This run uses the IHP SG13G2 PDK with a modified .lib file. The gates' delay, capacitance and power values were changed, so the results differ from those of the original IHP SG13G2. The other PDK files (.lef, .gds, wire RC) are unchanged.

`config.mk`:
```
export PLATFORM = ihp-sg13g2
export DESIGN_NAME = phos_fec_v1_adc_zs_scanner
export DESIGN_NICKNAME = d
export VERILOG_FILES = /design/src/rtl/phos_fec_v1_adc_zs_scanner.sv
export SDC_FILE = /design/constraint.sdc
export NUM_CORES = 2
export LEC_CHECK = 0
export BUFFER_PORTS_ARGS = -buffer_cell sg13g2_buf_2
export CAP_MARGIN = 20
export CORE_MARGIN = 22
export CORE_UTILIZATION = 50
export CTS_BUF_LIST = sg13g2_buf_2 sg13g2_buf_4 sg13g2_buf_8
export DETAILED_ROUTE_END_ITERATION = 10
export LIB_FILES = /design/modified/sg13g2_stdcell_typ_1p20V_25C.lib
export PLACE_DENSITY = 0.82
export SETUP_SLACK_MARGIN = 0.15
export SLEW_MARGIN = 5
export SYNTH_ARGS = -nofsm -noshare
export SYNTH_HDL_FRONTEND = slang
export SYNTH_SLANG_ARGS = --single-unit
export TNS_END_PERCENT = 1
```
`constraint.sdc`:
```
create_clock -name clk_i -period 3 [get_ports clk_i]
set_clock_uncertainty 0.05 [all_clocks]
set_input_delay 0.6 -clock clk_i [delete_from_list [all_inputs] [get_ports clk_i]]
set_output_delay 0.6 -clock clk_i [all_outputs]
set_load 0.03 [all_outputs]
```
`src/rtl/phos_fec_v1_adc_zs_scanner.sv`:
```
// Zero-suppression scanner: snapshots 64 ADC channels on a trigger, subtracts pedestals,
// thresholds, and streams surviving {eoe, ch, value} words followed by one end-of-event word.
module phos_fec_v1_adc_zs_scanner #(
    parameter  int ADC_BITS     = 12,
    parameter  int ADC_CHIPS    = 2,
    parameter  int ADC_CHIP_NCH = 32,
    localparam int ADC_NCH      = ADC_CHIPS * ADC_CHIP_NCH,
    localparam int CH_W         = $clog2(ADC_NCH),
    localparam int WORD_W       = 1 + CH_W + ADC_BITS
) (
    input  logic                        clk_i,
    input  logic                        rst_n_i,
    input  logic [ADC_NCH*ADC_BITS-1:0] adc_pdata_i,
    input  logic                        adc_valid_i,
    input  logic                        trig_i,
    input  logic                        zs_en_i,
    input  logic [ADC_BITS-1:0]         thr_i,
    input  logic                        ped_we_i,
    input  logic [CH_W-1:0]             ped_addr_i,
    input  logic [ADC_BITS-1:0]         ped_data_i,
    output logic                        m_valid_o,
    input  logic                        m_ready_i,
    output logic [WORD_W-1:0]           m_data_o,
    output logic                        busy_o,
    output logic [15:0]                 evt_cnt_o,
    output logic [15:0]                 drop_cnt_o
);

    typedef enum logic [1:0] {
        ST_IDLE,
        ST_ARM,
        ST_SCAN,
        ST_EOE
    } state_t;

    state_t state_q, state_d;

    logic [ADC_NCH-1:0][ADC_BITS-1:0] snap_q, snap_d;
    logic [ADC_NCH-1:0][ADC_BITS-1:0] ped_q, ped_d;
    logic                             zs_q, zs_d;
    logic [ADC_BITS-1:0]              thr_q, thr_d;
    logic [CH_W-1:0]                  ch_q, ch_d;
    logic [CH_W:0]                    nword_q, nword_d;
    logic                             m_valid_q, m_valid_d;
    logic [WORD_W-1:0]                m_data_q, m_data_d;
    logic [15:0]                      evt_q, evt_d;
    logic [15:0]                      drop_q, drop_d;

    logic [ADC_BITS-1:0] cur_smp;
    logic [ADC_BITS-1:0] cur_ped;
    logic [ADC_BITS-1:0] diff;
    logic                pass;
    logic                accept;
    logic                busy;
    logic                last_ch;

    // Evaluation uses the registered pedestal, so a same-cycle write only lands next cycle.
    always_comb begin
        cur_smp = snap_q[ch_q];
        cur_ped = ped_q[ch_q];
        diff    = (cur_ped > cur_smp) ? '0 : (cur_smp - cur_ped);
        pass    = !zs_q || (diff > thr_q);
        accept  = !m_valid_q || m_ready_i;
        busy    = (state_q != ST_IDLE) || m_valid_q;
        last_ch = (ch_q == CH_W'(ADC_NCH - 1));
    end

    always_comb begin
        state_d   = state_q;
        snap_d    = snap_q;
        ped_d     = ped_q;
        zs_d      = zs_q;
        thr_d     = thr_q;
        ch_d      = ch_q;
        nword_d   = nword_q;
        m_valid_d = m_valid_q;
        m_data_d  = m_data_q;
        evt_d     = evt_q;
        drop_d    = drop_q;

        if (m_valid_q && m_ready_i) begin
            m_valid_d = 1'b0;
        end

        if (ped_we_i) begin
            ped_d[ped_addr_i] = ped_data_i;
        end

        if (trig_i && busy && (drop_q != 16'hFFFF)) begin
            drop_d = drop_q + 16'd1;
        end

        case (state_q)
            ST_IDLE: begin
                if (trig_i && !busy) begin
                    state_d = ST_ARM;
                end
            end
            ST_ARM: begin
                if (adc_valid_i) begin
                    snap_d  = adc_pdata_i;
                    zs_d    = zs_en_i;
                    thr_d   = thr_i;
                    ch_d    = '0;
                    nword_d = '0;
                    state_d = ST_SCAN;
                end
            end
            ST_SCAN: begin
                // A passing channel waits for room in the output register; suppressed ones just advance.
                if (!pass || accept) begin
                    if (pass) begin
                        m_valid_d = 1'b1;
                        m_data_d  = {1'b0, ch_q, diff};
                        nword_d   = nword_q + 1'b1;
                    end
                    if (last_ch) begin
                        ch_d    = '0;
                        state_d = ST_EOE;
                    end else begin
                        ch_d = ch_q + 1'b1;
                    end
                end
            end
            ST_EOE: begin
                if (accept) begin
                    m_valid_d = 1'b1;
                    m_data_d  = {1'b1, {CH_W{1'b0}}, ADC_BITS'(nword_q)};
                    evt_d     = evt_q + 16'd1;
                    state_d   = ST_IDLE;
                end
            end
            default: begin
                state_d = ST_IDLE;
            end
        endcase
    end

    always_ff @(posedge clk_i or negedge rst_n_i) begin
        if (!rst_n_i) begin
            state_q   <= ST_IDLE;
            snap_q    <= '0;
            ped_q     <= '0;
            zs_q      <= 1'b0;
            thr_q     <= '0;
            ch_q      <= '0;
            nword_q   <= '0;
            m_valid_q <= 1'b0;
            m_data_q  <= '0;
            evt_q     <= '0;
            drop_q    <= '0;
        end else begin
            state_q   <= state_d;
            snap_q    <= snap_d;
            ped_q     <= ped_d;
            zs_q      <= zs_d;
            thr_q     <= thr_d;
            ch_q      <= ch_d;
            nword_q   <= nword_d;
            m_valid_q <= m_valid_d;
            m_data_q  <= m_data_d;
            evt_q     <= evt_d;
            drop_q    <= drop_d;
        end
    end

    assign m_valid_o  = m_valid_q;
    assign m_data_o   = m_data_q;
    assign busy_o     = busy;
    assign evt_cnt_o  = evt_q;
    assign drop_cnt_o = drop_q;

endmodule

```
`ihp-sg13g2_excerpts/config.mk`:
```
# Some lines of ihp-sg13g2/config.mk
# A value set with ?= is a default, which the design's own settings replace.
export DONT_USE_CELLS += \
sg13g2_lgcp_1 \
sg13g2_sighold \
sg13g2_slgcp_1 \
sg13g2_dfrbp_2
export MIN_ROUTING_LAYER    ?= Metal2
export MAX_ROUTING_LAYER    ?= Metal5
```
`ihp-sg13g2_excerpts/tech.lef`:
```
# Some lines of ihp-sg13g2/lef/sg13g2_tech.lef
LAYER Metal1
  TYPE ROUTING ;
  DIRECTION HORIZONTAL ;
  PITCH 0.42 ;
  WIDTH 0.16 ;
END Metal1
LAYER Metal2
  TYPE ROUTING ;
  DIRECTION VERTICAL ;
  PITCH 0.48 ;
  WIDTH 0.20 ;
END Metal2
LAYER Metal3
  TYPE ROUTING ;
  DIRECTION HORIZONTAL ;
  PITCH 0.42 ;
  WIDTH 0.20 ;
END Metal3
LAYER Metal4
  TYPE ROUTING ;
  DIRECTION VERTICAL ;
  PITCH 0.48 ;
  WIDTH 0.20 ;
END Metal4
LAYER Metal5
  TYPE ROUTING ;
  DIRECTION HORIZONTAL ;
  PITCH 0.42 ;
  WIDTH 0.20 ;
END Metal5
# Some lines of ihp-sg13g2/lef/sg13g2_stdcell.lef
SITE CoreSite
  CLASS CORE ;
  SIZE 0.48 BY 3.78 ;
END CoreSite
```
`ihp-sg13g2_excerpts/setRC.tcl`:
```
# Some lines of ihp-sg13g2/setRC.tcl
# kohm/um and pF/um, for estimates until the routed wires are extracted.
set_layer_rc -layer Metal2 -resistance 2.53519E-03 -capacitance 1.69121E-04
set_layer_rc -layer Metal3 -resistance 1.54329E-03 -capacitance 1.82832E-04
set_layer_rc -layer Metal4 -resistance 6.31424E-04 -capacitance 1.66454E-04
set_layer_rc -layer Metal5 -resistance 6.84051E-04 -capacitance 8.57431E-05
set_wire_rc -signal -resistance 2.07259E-03 -capacitance 1.73072E-04
set_wire_rc -clock -resistance 2.48603E-03 -capacitance 1.44812E-04
```
`ihp-sg13g2_excerpts/modified/cells.lib`:
```
/* modified .lib: these are not the original PDK's values */
/* An excerpt, not the whole library; the values are the modified ones that the flow read. Cells:
   for some kinds of gate, the type with the most instances after synthesis. It also covers part of
   the worst setup path after synthesis. Delay tables are given for some arcs of that path, cut to
   the rows and columns near its slews and loads. Where several tables fit an arc's edges, the
   slowest sets its delay; tables that set no delay on this path are left out. Further tables are
   examples, with their first few index points only. Everything else is left out. */
/* /design/modified/sg13g2_stdcell_typ_1p20V_25C.lib (modified) */
library (sg13g2_stdcell_typ_1p20V_25C) {
  delay_model : table_lookup;
  capacitive_load_unit (1,pf);
  leakage_power_unit : "1pW";
  time_unit : "1ns";
  voltage_unit : "1V";
  nom_voltage : 1.2;
  power_lut_template (POWER_7x7ds1) {
    variable_1 : input_transition_time;
    variable_2 : total_output_net_capacitance;
  }
  lu_table_template (TIMING_DELAY_7x7ds1) {
    variable_1 : input_net_transition;
    variable_2 : total_output_net_capacitance;
  }
  power_lut_template (passive_POWER_7x1ds1) {
    variable_1 : input_transition_time;
  }
  cell (sg13g2_a21o_2) {
    area : 14.5152;
    pin (X) {
      direction : "output";
      function : "((A1*A2)+B1)";
      max_capacitance : 0.6;
      timing () {
        related_pin : "A2";
        timing_sense : positive_unate;
        timing_type : combinational;
        when : "!B1";
        cell_rise (TIMING_DELAY_7x7ds1) {
          index_1 ("0.0186, 0.0966");
          index_2 ("0.001, 0.0468");
          values ( \
            "0.0612508, 0.113843", \
            "0.0844261, 0.137425" \
          );
        }
      }
    }
    pin (A1) {
      direction : "input";
      capacitance : 0.00217405;
    }
    pin (A2) {
      direction : "input";
      capacitance : 0.00216928;
    }
    pin (B1) {
      direction : "input";
      capacitance : 0.0020614;
    }
  }
  cell (sg13g2_a22oi_1) {
    area : 10.8486;
    cell_leakage_power : 106.926;
    pin (Y) {
      direction : "output";
      function : "!((A1*A2)+(B1*B2))";
      max_capacitance : 0.3;
    }
    pin (A1) {
      direction : "input";
      capacitance : 0.00232771;
    }
    pin (A2) {
      direction : "input";
      capacitance : 0.00232177;
    }
    pin (B1) {
      direction : "input";
      capacitance : 0.0022784;
    }
    pin (B2) {
      direction : "input";
      capacitance : 0.00226154;
    }
  }
  cell (sg13g2_and2_1) {
    area : 9.072;
    cell_leakage_power : 57.7962;
    pin (X) {
      direction : "output";
      function : "(A*B)";
      max_capacitance : 0.3;
    }
    pin (A) {
      direction : "input";
      capacitance : 0.00175437;
    }
    pin (B) {
      direction : "input";
      capacitance : 0.00174992;
    }
  }
  cell (sg13g2_and4_1) {
    area : 14.5152;
    pin (X) {
      direction : "output";
      function : "(A*B*C*D)";
      max_capacitance : 0.3;
      timing () {
        related_pin : "A";
        timing_sense : positive_unate;
        timing_type : combinational;
        cell_fall (TIMING_DELAY_7x7ds1) {
          index_1 ("0.0186, 0.0966, 0.174");
          index_2 ("0.001, 0.0234");
          values ( \
            "0.0616389, 0.116918", \
            "0.0963052, 0.152844", \
            "0.118359, 0.176726" \
          );
        }
      }
    }
    pin (A) {
      direction : "input";
      capacitance : 0.00163514;
    }
    pin (B) {
      direction : "input";
      capacitance : 0.0017221;
    }
    pin (C) {
      direction : "input";
      capacitance : 0.00171892;
    }
    pin (D) {
      direction : "input";
      capacitance : 0.00172441;
    }
  }
  cell (sg13g2_buf_1) {
    area : 7.2576;
    cell_leakage_power : 86.0473;
    pin (X) {
      direction : "output";
      function : "A";
      max_capacitance : 0.3;
      internal_power () {
        related_pin : "A";
        rise_power (POWER_7x7ds1) {
          index_1 ("0.0186, 0.0966, 0.174");
          index_2 ("0.001, 0.0234");
          values ( \
            "0.0108574, 0.0116364", \
            "0.0103418, 0.0109803", \
            "0.010414, 0.0108824" \
          );
        }
      }
    }
    pin (A) {
      direction : "input";
      capacitance : 0.00190125;
    }
  }
  cell (sg13g2_buf_4) {
    area : 14.5152;
    pin (X) {
      direction : "output";
      function : "A";
      max_capacitance : 1.2;
      timing () {
        related_pin : "A";
        timing_sense : positive_unate;
        timing_type : combinational;
        cell_rise (TIMING_DELAY_7x7ds1) {
          index_1 ("0.0186, 0.0966");
          index_2 ("0.001, 0.0936");
          values ( \
            "0.0467694, 0.0966715", \
            "0.0742909, 0.124974" \
          );
        }
      }
    }
    pin (A) {
      direction : "input";
      capacitance : 0.00310981;
    }
  }
  cell (sg13g2_dfrbpq_1) {
    area : 48.9888;
    cell_leakage_power : 326.73;
    pin (Q) {
      direction : "output";
      function : "IQ";
      max_capacitance : 0.3;
      timing () {
        related_pin : "CLK";
        timing_sense : non_unate;
        timing_type : rising_edge;
        cell_rise (TIMING_DELAY_7x7ds1) {
          index_1 ("0.0186, 0.0966, 0.174");
          index_2 ("0.001, 0.0234");
          values ( \
            "0.0875347, 0.124071", \
            "0.108574, 0.145433", \
            "0.122949, 0.15974" \
          );
        }
      }
    }
    pin (CLK) {
      direction : "input";
      capacitance : 0.0025758;
      internal_power () {
        rise_power (passive_POWER_7x1ds1) {
          index_1 ("0.0186, 0.0966, 0.174");
          values ( \
            "0.0141399, 0.0136454, 0.0136792" \
          );
        }
      }
    }
    pin (D) {
      direction : "input";
      capacitance : 0.00132025;
    }
    pin (RESET_B) {
      direction : "input";
      capacitance : 0.00473059;
    }
    ff (IQ,IQN) {
      clear : "RESET_B'";
      clocked_on : "CLK";
      next_state : "D";
    }
  }
  cell (sg13g2_inv_1) {
    area : 5.4432;
    cell_leakage_power : 33.3917;
    pin (Y) {
      direction : "output";
      function : "!(A)";
      max_capacitance : 0.3;
      timing () {
        related_pin : "A";
        timing_sense : negative_unate;
        timing_type : combinational;
        cell_rise (TIMING_DELAY_7x7ds1) {
          index_1 ("0.0186, 0.0966");
          index_2 ("0.001, 0.0234");
          values ( \
            "0.0178913, 0.0738603", \
            "0.0346551, 0.11082" \
          );
        }
      }
    }
    pin (A) {
      direction : "input";
      capacitance : 0.00215059;
    }
  }
  cell (sg13g2_mux2_1) {
    area : 18.144;
    cell_leakage_power : 174.901;
    pin (X) {
      direction : "output";
      function : "(!S*A0)+(S*A1)";
      max_capacitance : 0.3;
      internal_power () {
        related_pin : "S";
        rise_power (POWER_7x7ds1) {
          index_1 ("0.0186, 0.0966");
          index_2 ("0.001, 0.0234, 0.039");
          values ( \
            "0.0115275, 0.0120109, 0.0120458", \
            "0.0114115, 0.0118703, 0.0119445" \
          );
        }
      }
    }
    pin (A0) {
      direction : "input";
      capacitance : 0.00278055;
    }
    pin (A1) {
      direction : "input";
      capacitance : 0.00288461;
    }
    pin (S) {
      direction : "input";
      capacitance : 0.00505031;
    }
  }
  cell (sg13g2_mux4_1) {
    area : 38.1024;
    pin (X) {
      direction : "output";
      function : "(A0*(!S0*!S1))+(A1*(S0*!S1))+(A2*(!S0*S1))+(A3*(S0*S1))";
      max_capacitance : 0.3;
      timing () {
        related_pin : "S0";
        timing_sense : negative_unate;
        timing_type : combinational;
        when : "(A2 * !A3 * S1)";
        cell_fall (TIMING_DELAY_7x7ds1) {
          index_1 ("0.0186, 0.0966");
          index_2 ("0.001, 0.0234");
          values ( \
            "0.128591, 0.182014", \
            "0.154722, 0.208052" \
          );
        }
      }
    }
    pin (A0) {
      direction : "input";
      capacitance : 0.0027824;
    }
    pin (A1) {
      direction : "input";
      capacitance : 0.00275974;
    }
    pin (A2) {
      direction : "input";
      capacitance : 0.00278105;
    }
    pin (A3) {
      direction : "input";
      capacitance : 0.00284281;
    }
    pin (S0) {
      direction : "input";
      capacitance : 0.00824878;
    }
    pin (S1) {
      direction : "input";
      capacitance : 0.00501805;
    }
  }
  cell (sg13g2_nand2_1) {
    area : 7.2576;
    cell_leakage_power : 51.9972;
    pin (Y) {
      direction : "output";
      function : "!(A*B)";
      max_capacitance : 0.3;
      timing () {
        related_pin : "A";
        timing_sense : negative_unate;
        timing_type : combinational;
        cell_rise (TIMING_DELAY_7x7ds1) {
          index_1 ("0.0186, 0.0966, 0.174");
          index_2 ("0.001, 0.0234");
          values ( \
            "0.01772, 0.067751", \
            "0.0340904, 0.10102", \
            "0.0422599, 0.12738" \
          );
        }
      }
    }
    pin (A) {
      direction : "input";
      capacitance : 0.00227988;
    }
    pin (B) {
      direction : "input";
      capacitance : 0.00235271;
    }
  }
  cell (sg13g2_nor2_1) {
    area : 7.2576;
    cell_leakage_power : 50.5833;
    pin (Y) {
      direction : "output";
      function : "!(A+B)";
      max_capacitance : 0.3;
    }
    pin (A) {
      direction : "input";
      capacitance : 0.00243254;
    }
    pin (B) {
      direction : "input";
      capacitance : 0.00233525;
    }
  }
  cell (sg13g2_nor4_1) {
    area : 10.8864;
    pin (Y) {
      direction : "output";
      function : "!(A+B+C+D)";
      max_capacitance : 0.3;
      timing () {
        related_pin : "C";
        timing_sense : negative_unate;
        timing_type : combinational;
        cell_fall (TIMING_DELAY_7x7ds1) {
          index_1 ("0.0186, 0.0966");
          index_2 ("0.001, 0.0234");
          values ( \
            "0.0198606, 0.0547845", \
            "0.0402455, 0.0869292" \
          );
        }
      }
    }
    pin (A) {
      direction : "input";
      capacitance : 0.0023894;
    }
    pin (B) {
      direction : "input";
      capacitance : 0.0024024;
    }
    pin (C) {
      direction : "input";
      capacitance : 0.00237786;
    }
    pin (D) {
      direction : "input";
      capacitance : 0.00226607;
    }
  }
  cell (sg13g2_o21ai_1) {
    area : 9.072;
    cell_leakage_power : 50.656;
    pin (Y) {
      direction : "output";
      function : "!((A1+A2)*B1)";
      max_capacitance : 0.3;
      timing () {
        related_pin : "A1";
        timing_sense : negative_unate;
        timing_type : combinational;
        cell_rise (TIMING_DELAY_7x7ds1) {
          index_1 ("0.0186, 0.0966, 0.174");
          index_2 ("0.001, 0.0234");
          values ( \
            "0.0360944, 0.120759", \
            "0.0514881, 0.138257", \
            "0.0614974, 0.153233" \
          );
        }
      }
    }
    pin (A1) {
      direction : "input";
      capacitance : 0.00313554;
    }
    pin (A2) {
      direction : "input";
      capacitance : 0.00310676;
    }
    pin (B1) {
      direction : "input";
      capacitance : 0.00298496;
    }
  }
  cell (sg13g2_or2_1) {
    area : 9.072;
    cell_leakage_power : 73.5328;
    pin (X) {
      direction : "output";
      function : "(A+B)";
      max_capacitance : 0.3;
    }
    pin (A) {
      direction : "input";
      capacitance : 0.00249344;
    }
    pin (B) {
      direction : "input";
      capacitance : 0.00232009;
    }
  }
  cell (sg13g2_or4_1) {
    area : 14.5152;
    pin (X) {
      direction : "output";
      function : "(A+B+C+D)";
      max_capacitance : 0.3;
      timing () {
        related_pin : "A";
        timing_sense : positive_unate;
        timing_type : combinational;
        cell_fall (TIMING_DELAY_7x7ds1) {
          index_1 ("0.0186, 0.0966, 0.174");
          index_2 ("0.001, 0.0234");
          values ( \
            "0.182598, 0.267826", \
            "0.20826, 0.293467", \
            "0.226771, 0.312592" \
          );
        }
      }
    }
    pin (A) {
      direction : "input";
      capacitance : 0.00261373;
    }
    pin (B) {
      direction : "input";
      capacitance : 0.00252212;
    }
    pin (C) {
      direction : "input";
      capacitance : 0.00248903;
    }
    pin (D) {
      direction : "input";
      capacitance : 0.00240611;
    }
  }
  cell (sg13g2_xnor2_1) {
    area : 14.5152;
    cell_leakage_power : 99.3312;
    pin (Y) {
      direction : "output";
      function : "!(A^B)";
      max_capacitance : 0.3;
      timing () {
        related_pin : "A";
        timing_sense : non_unate;
        timing_type : combinational;
        cell_rise (TIMING_DELAY_7x7ds1) {
          index_1 ("0.0186, 0.0966");
          index_2 ("0.001, 0.0234");
          values ( \
            "0.0478686, 0.164045", \
            "0.0721053, 0.192353" \
          );
        }
      }
    }
    pin (A) {
      direction : "input";
      capacitance : 0.00466609;
    }
    pin (B) {
      direction : "input";
      capacitance : 0.0042233;
    }
  }
}
```
The following results are with the modified .lib, not the original.
* Yosys cells after proc, flatten, opt, wreduce, memory -nomap -nowiden
Cells that the tools add are included.
Storage, ports and cells: flip-flop bits (word level) 1616, input bits 805, output and inout port bits 53
Operators by class: add/subtract/negate cells 5, order comparisons 5, equal/unequal tests 11, muxes and demuxes 31, reduce and logical (&&, ||, !) cells 23
Operators with widths (count):
- $bwmux W768 | 1
- $bmux W12 S6 | 2
- $demux W12 S6 | 1
- $mux W19 | 3
- $mux W12 | 4
- $pmux W19 S2 | 1
- $add A16 B1 Y16 const B | 2
- $gt A12 B12 Y1 | 2
- $mux W7 | 3
- $mux W6 | 3
- $ne A16 B16 Y1 const B | 1
- $lt A6 B7 Y1 const B | 2
- $pmux W7 S2 | 1
- $ne A2 B2 Y1 const B | 6
- $pmux W6 S2 | 1
- $sub A12 B12 Y12 | 1
- $mux W2 | 5
- $pmux W2 S4 | 1
- $reduce_and A4 Y1 | 2
- $add A7 B1 Y7 const B | 1
- $add A6 B1 Y6 const B | 1
- $eq A6 B6 Y1 const B | 1
- $ge A6 B1 Y1 const B | 1
- $reduce_bool A2 Y1 | 3
- 11 further kinds | 26

* Logic depth before layout (Yosys ltp)
depth in word-level cells 10, mapped depth 31, mapped depth without buffers 17

* Least setup slack after synthesis
OpenSTA, ideal clock, no wires.
path type reg-to-reg, start point reg ch_q[0], end point reg m_data_q[10], in the netlist m_data_o[10], setup time 0.066 ns, arrival time 2.056 ns, slack 0.828 ns, stages on the path, launching flop included 28, period minus slack after synthesis 2.172 ns, path through dfrbpq_1 buf_8 buf_16 buf_16 mux4_1 a22oi_1 a21oi_1 or4_1 and2_1 buf_4 or2_1 buf_4 nor4_2 nand2b_2 nor3_2 or2_1 buf_8 and4_1 nor4_1 or4_1 and4_1 buf_2 o21ai_1 buf_4 a21o_2 buf_16 buf_16 mux2_1
On the way: word-level cells in the longest chain between the ends 10, elaborated cells between the ends (all ways) 17, those cells by class 1 x add/sub; 2 x order compare; 2 x eq/ne; 8 x mux; 4 x reduce/logical
RTL lines:
- start, declared | RTL line 42 | logic [CH_W-1:0] ch_q, ch_d;
- start signal, assigned | RTL line 158 | ch_q <= ch_d;
- $bmux W12 S6 (on tied branches) | RTL line 59, 60
- $mux W12 (on tied branches) | RTL line 59, 60
- $sub A12 B12 Y12 or $gt A12 B12 Y1 (tied branches) | RTL line 61 | diff = (cur_ped > cur_smp) ? '0 : (cur_smp - cur_ped);
- $mux W12 (*) | RTL line 61
- $gt A12 B12 Y1 | RTL line 62 | pass = !zs_q || (diff > thr_q);
- $logic_or A1 B1 Y1 | RTL line 62
- $logic_not A1 Y1 | RTL line 111 | if (!pass || accept) begin
- $logic_or A1 B1 Y1 | RTL line 111
- $ne A2 B2 Y1 (no source line)
- $reduce_and A4 Y1 (no source line)
- end signal, assigned | RTL line 161 | m_data_q <= m_data_d;
- end, declared | RTL line 45 | logic [WORD_W-1:0] m_data_q, m_data_d;
Mark *: on every way between the ends. The rest lies on a longest branch, timed or not. The select of a mux whose other input is x is not followed. A chain may end at the register's enable or synchronous reset.

* Worst setup path after layout
start point reg ch_q[0], end point reg m_data_q[12], in the netlist m_data_o[12]
On the way: word-level cells in the longest chain between the ends 10, elaborated cells between the ends (all ways) 17, those cells by class 1 x add/sub; 2 x order compare; 2 x eq/ne; 8 x mux; 4 x reduce/logical
RTL lines (RTL line):
- $bmux W12 S6 (on tied branches) | 59, 60
- $mux W12 (on tied branches) | 59, 60
- $sub A12 B12 Y12 or $gt A12 B12 Y1 (tied branches) | 61
- $mux W12 | 61
- $gt A12 B12 Y1 | 62
- $logic_or A1 B1 Y1 | 62
- $logic_not A1 Y1 | 111
- $logic_or A1 B1 Y1 | 111
- $ne A2 B2 Y1 (no source line)
- $reduce_and A4 Y1 (no source line)
Several ways; a longest one is shown, not always the timed one. The select of a mux whose other input is x is not followed.

* Cells and area after synthesis, for the excerpt's cell types
Cells by type:
- mux2_1 | count 1659, area of all instances 30100.9 µm²
- dfrbpq_1 | count 1616, area of all instances 79165.9 µm²
- mux4_1 | count 377, area of all instances 14364.6 µm²
- buf_1 | count 349, area of all instances 2532.9 µm²
- nor2_1 | count 158, area of all instances 1146.7 µm²
- a22oi_1 | count 99, area of all instances 1074.0 µm²
- nand2_1 | count 83, area of all instances 602.4 µm²
- o21ai_1 | count 81, area of all instances 734.8 µm²
- buf_4 | count 41, area of all instances 595.1 µm²
- xnor2_1 | count 35, area of all instances 508.0 µm²
- and2_1 | count 32, area of all instances 290.3 µm²
- inv_1 | count 21, area of all instances 114.3 µm²
- or2_1 | count 19, area of all instances 172.4 µm²
- or4_1 | count 11, area of all instances 159.7 µm²
- nor4_1 | count 9, area of all instances 98.0 µm²
- and4_1 | count 5, area of all instances 72.6 µm²
- a21o_2 | count 1, area of all instances 14.5 µm²
- other types (25) | count 471, area of all instances 7116.1 µm²
- all cells | count 5067, area of all instances 138863.2 µm²

* Cell delays on the worst setup path before layout
OpenSTA, ideal clock, no wires.
Launch: path type reg-to-reg, launch clock arrival 0.0000 ns
Arc by arc:
- dfrbpq_1 | arc CLK to Q, transitions rise to rise, slew at the input 0.0000 ns, output load 0.0073 pF, arc delay 0.0928 ns, output arrival 0.0928 ns
- buf_8 | arc A to X, transitions rise to rise, slew at the input 0.0232 ns, output load 0.0291 pF, arc delay 0.0456 ns, output arrival 0.1384 ns
- buf_16 | arc A to X, transitions rise to rise, slew at the input 0.0186 ns, output load 0.0903 pF, arc delay 0.0486 ns, output arrival 0.1870 ns
- buf_16 | arc A to X, transitions rise to rise, slew at the input 0.0239 ns, output load 0.0830 pF, arc delay 0.0494 ns, output arrival 0.2364 ns
- mux4_1 | arc S0 to X, transitions rise to fall, slew at the input 0.0228 ns, output load 0.0023 pF, arc delay 0.1331 ns, output arrival 0.3694 ns
- a22oi_1 | arc A2 to Y, transitions fall to rise, slew at the input 0.0240 ns, output load 0.0022 pF, arc delay 0.0481 ns, output arrival 0.4175 ns
- a21oi_1 | arc A1 to Y, transitions rise to fall, slew at the input 0.0409 ns, output load 0.0026 pF, arc delay 0.0373 ns, output arrival 0.4548 ns
- or4_1 | arc A to X, transitions fall to fall, slew at the input 0.0272 ns, output load 0.0040 pF, arc delay 0.1968 ns, output arrival 0.6516 ns
- and2_1 | arc B to X, transitions fall to fall, slew at the input 0.0443 ns, output load 0.0030 pF, arc delay 0.0760 ns, output arrival 0.7276 ns
- buf_4 | arc A to X, transitions fall to fall, slew at the input 0.0211 ns, output load 0.0074 pF, arc delay 0.0450 ns, output arrival 0.7726 ns
- or2_1 | arc B to X, transitions fall to fall, slew at the input 0.0140 ns, output load 0.0030 pF, arc delay 0.0880 ns, output arrival 0.8606 ns
- buf_4 | arc A to X, transitions fall to fall, slew at the input 0.0275 ns, output load 0.0112 pF, arc delay 0.0487 ns, output arrival 0.9093 ns
- [4 not listed]
- buf_8 | arc A to X, transitions rise to rise, slew at the input 0.0402 ns, output load 0.0225 pF, arc delay 0.0494 ns, output arrival 1.2290 ns
- and4_1 | arc B to X, transitions rise to rise, slew at the input 0.0170 ns, output load 0.0024 pF, arc delay 0.1282 ns, output arrival 1.3572 ns
- nor4_1 | arc C to Y, transitions rise to fall, slew at the input 0.0354 ns, output load 0.0026 pF, arc delay 0.0269 ns, output arrival 1.3841 ns
- or4_1 | arc A to X, transitions fall to fall, slew at the input 0.0220 ns, output load 0.0016 pF, arc delay 0.1862 ns, output arrival 1.5702 ns
- and4_1 | arc A to X, transitions fall to fall, slew at the input 0.0370 ns, output load 0.0022 pF, arc delay 0.0727 ns, output arrival 1.6430 ns
- buf_2 | arc A to X, transitions fall to fall, slew at the input 0.0216 ns, output load 0.0092 pF, arc delay 0.0484 ns, output arrival 1.6914 ns
- o21ai_1 | arc A1 to Y, transitions fall to rise, slew at the input 0.0182 ns, output load 0.0032 pF, arc delay 0.0445 ns, output arrival 1.7359 ns
- buf_4 | arc A to X, transitions rise to rise, slew at the input 0.0379 ns, output load 0.0114 pF, arc delay 0.0592 ns, output arrival 1.7951 ns
- a21o_2 | arc A2 to X, transitions rise to rise, slew at the input 0.0197 ns, output load 0.0146 pF, arc delay 0.0772 ns, output arrival 1.8723 ns
- buf_16 | arc A to X, transitions rise to rise, slew at the input 0.0322 ns, output load 0.0604 pF, arc delay 0.0491 ns, output arrival 1.9213 ns
- buf_16 | arc A to X, transitions rise to rise, slew at the input 0.0194 ns, output load 0.0480 pF, arc delay 0.0434 ns, output arrival 1.9647 ns
- mux2_1 | arc S to X, transitions rise to fall, slew at the input 0.0171 ns, output load 0.0013 pF, arc delay 0.0917 ns, output arrival 2.0564 ns
End of the path: arrival time 2.0564 ns, required time 2.8839 ns, slack 0.8275 ns

The following results are with the modified .lib, not the original.
==> load_flow_metrics.sql <==
INSERT INTO impl_metrics (metric_group, metric, value, unit) VALUES
('yosys', 'synth_nets', '5872', ''),
('grt', 'track_usage', '12.97', '%'),
('grt', 'initial_antenna_violation_count', '7', ''),
('detailed_routing', 'drt.antenna.violating_nets', '0', ''),
('detailed_routing', 'drcViolationCount', '0', ''),
('detailed_routing', 'route.vias.total', '49930', ''),
('clock_tree', 'holdBufCountCts', '0', ''),
('critical_path', 'crit_fanout', '8', ''),
('die', 'top_level_ports', '858', ''),
('yosys', 'synth_compound_area_share', '2.262', '%'),
('grt', 'gr-total-overflow', '0', ''),
('critical_path', 'worst_path_required', '3.19', 'ns'),
('yosys', 'post_synth_most_frequent_cells', 'mux2_1, dfrbpq_1, mux4_1', ''),
('yosys', 'synth_flop_cell', 'dfrbpq_1', ''),
('yosys', 'synth.largest_area_cell', 'dfrbpq_1', ''),
('pwr', 'leakagePower', '6511', 'nW'),
('grt', 'via_count_of_the_first_global_routing_pass', '53130', ''),
('timing', 'endpoints_failing_setup', '0', ''),
('run_status', 'violations', 'fanout limit', ''),
('yosys', 'synth_top_area_share', '57.01', '%'),
('die', 'floorplan.tapcells', '0', ''),
('yosys', 'synthesis.area', '0.1389', 'mm²'),
('detailed_routing', 'wl_per_cell', '51.96', 'µm'),
('critical_path', 'critical-path-max-stage-delay', '0.29', 'ns'),
('final_layout', 'design_area', '0.1531', 'mm²'),
('pwr', 'design_power_total', '91.39', 'mW'),
('final_layout', 'fillerInstances', '13200', ''),
('yosys', 'most_frequently_used_cell_type_in_the_post_synthesis_netlist', 'mux2_1', ''),
('clock_tree', 'cts.sinks', '1616', ''),
('clock_tree', 'cts-buffers-inserted', '253', ''),
('critical_path', 'critical-path-slowest-cell', 'a221oi_1', ''),
('critical_path', 'timing.setup.critical_path_class', 'reg -> reg', ''),
('clock_tree', 'tritoncts', 'done', ''),
('yosys', 'synth_warn', '1', ''),
('die', 'dieWidth', '571.0', 'µm'),
('critical_path', 'critPathMostFrequentCell', 'buf_2', ''),
('yosys', 'synth.avg_cell_area', '27.41', 'µm²'),
('timing', 'grt_setup_unrepaired', 'no', ''),
('timing', 'max_freq', '349.9', 'MHz'),
('place', 'buffer_ports.inserted', '857', ''),
('yosys', 'synth_cell_type_count', '42', ''),
('yosys', 'dominant_combinational_cell_family_by_area_after_synthesis', 'multiplexers', ''),
('yosys', 'synthCells', '5067', ''),
('hold_path', 'hold_class', 'reg -> reg', ''),
('clock_tree', 'clkSlewWorstSetupHoldPaths', '0.02', 'ns'),
('detailed_routing', 'drt_first_pass_iters', '5', ''),
('grt', 'grt_first_pass_wirelength', '473.8', 'mm'),
('timing', 'relSlewSlack', '74.86', '%'),
('detailed_routing', 'wirelength', '341.2', 'mm'),
('place', 'dp_hpwl', '276.2', 'mm'),
('clock_tree', 'clock_latency', '0.30', 'ns'),
('critical_path', 'worst_ep_arrival_time', '3.05', 'ns'),
('final_layout', 'finalNetCount', '7348', ''),
('timing', 'period_minus_slack', '2.858', 'ns'),
('yosys', 'post_synth_main_area_contributors', 'dfrbpq_1, mux2_1, mux4_1', ''),
('detailed_routing', 'detail_route.vias_per_cell', '7.604', ''),
('clock_tree', 'clock_tree.root_cell', 'buf_8', ''),
('place', 'routabilityCongestion', '0.6490', ''),
('timing', 'finalHoldViolCount', '0', ''),
('clock_tree', 'cts-htree-levels', '5', ''),
('timing', 'fanout_violations', '1', ''),
('critical_path', 'critical_path.top_delay_family', 'compound AO/OA/AOI/OAI gates', ''),
('timing', 'final-max-slew-violation-count', '0', ''),
('timing', 'tightest_slew', '0.6303', 'ns'),
('die', 'floorplan.rows', '139', ''),
('run_status', 'run_status', 'complete, but fails checks', ''),
('final_layout', 'drive_above_1_share', '19.84', '%'),
('run', 'maxCapViolCount', '0', ''),
('yosys', 'multiplexer_area_fraction_after_synthesis', '32.02', '%'),
('timing', 'share_of_the_cycle_needed_by_the_critical_path_after_routing', '95.26', '%'),
('yosys', 'synthSimpleGateAreaFrac', '3.267', '%');
worst reg2reg max path, stage by stage (launching register included):
cell      delay (ns)
dfrbpq_2        0.14
buf_2           0.09
buf_2           0.12
nor2b_2         0.16
buf_2           0.14
a22oi_1         0.07
a21o_1          0.09
a221oi_1        0.29
o21ai_1         0.13
nand2_1         0.06
a21o_2          0.12
nand3_1         0.11
a221oi_1        0.14
buf_2           0.08
and2_2          0.12
xnor2_1         0.07
a21o_1          0.08
or4_1           0.19
and4_1          0.12
o21ai_1         0.11
a21o_2          0.11
buf_2           0.09
mux2_1          0.12
logic make-up after synthesis:
family | count (synthesis)
xor+xnor | 47
compound gates | 299
buf+inv | 556
flops | 1616
simple gates | 513
mux | 2036
final timing paths:
path                                            end  slack [ns]  cells after the start              startpoint
hold reg to reg              nword_q[6]$_DFFE_PN0P_        0.11                      2  nword_q[6]$_DFFE_PN0P_
hold / removal               nword_q[6]$_DFFE_PN0P_        0.11                      2  nword_q[6]$_DFFE_PN0P_
min in group asynchronous   snap_q[201]$_DFFE_PN0P_        0.56                      2                 rst_n_i
setup reg to reg           m_data_o[12]$_DFFE_PN0P_        0.14                     22     ch_q[0]$_DFFE_PN0P_
max in group asynchronous    ped_q[335]$_DFFE_PN0P_        1.46                      8                 rst_n_i
setup / recovery           m_data_o[12]$_DFFE_PN0P_        0.14                     22     ch_q[0]$_DFFE_PN0P_
layer usage:
metal	vias up	global-route usage (%)	wire length, µm
Metal5	-	0.2366	2270
Metal1	23300	-	-
Metal4	97	0.8613	15410
Metal2	24780	28.70	159600
Metal3	1753	22.63	163900
through the flow:
stage          instances  hold slack, ns  util (%)  TNS (ns)  setup WS (ns)
2_1_floorplan       5067         0.09600         -         0         0.8275
3_3_place_gp        6262          0.1093     52.91   -0.2632       -0.03010
3_5_place_dp        6262          0.1091     52.91   -0.4292       -0.04874
4_1_cts             6540          0.1123     55.24         0         0.1564
5_1_grt             6566          0.1202     55.35         0         0.1204
6_report            6566          0.1138     55.35         0         0.1423
what timing repair did:
| action | CTS | global route |
|---|---|---|
| setup buffers | 5 | 21 |
| endpoints found under the setup margin | 32 | 32 |
| resized for setup | 29 | 36 |
| pin swaps | 5 | 14 |
| gates cloned | 0 | 0 |
area by class of cell:
cell class | instances | area, µm² | share of cell area, %
repair buffers | 1750 | 14560 | 9.508
multi-input cells | 2895 | 52850 | 34.52
flip-flops and latches | 1616 | 79170 | 51.70
diodes | 5 | 27.22 | 0.01777
clock inverters | 3 | 36.29 | 0.02370
clock buffers | 270 | 6323 | 4.129
inverters | 27 | 161.5 | 0.1055
placed cells by master, fill, tap and decap left out, types with 6 or more instances in the layout:
master	instances
nor2_1	157
inv_2	6
or2_1	19
a21oi_2	6
nand2_2	6
or4_1	11
nand2b_1	47
buf_8	265
buf_1	759
a22oi_1	99
nor3_1	34
o21ai_1	81
nor2b_1	26
nand4_1	10
mux4_1	377
nor4_1	9
inv_1	21
a221oi_1	22
mux2_1	1659
a21oi_1	64
and2_1	30
or3_1	6
a21o_1	25
nand3b_1	10
xor2_1	12
xnor2_1	35
and3_1	11
nand3_1	34
dfrbpq_1	1615
buf_4	16
nand2_1	81
buf_2	980
power breakdown:
group	total (mW)	internal, mW	switching, mW
clock network	17.6	12.5	5.08
logic	21.6	13.8	7.84
registers	52.2	49.3	2.84
flip-flops by register name, indices dropped and copies added, names as in the netlist, 2 cells and up:
register	cells
m_data_o	19
ch_q	6
nword_q	7
state_q	2
drop_cnt_o	16
snap_q	768
ped_q	768
thr_q	12
evt_cnt_o	16
No activity file was read; power rests on OpenSTA's default activity.
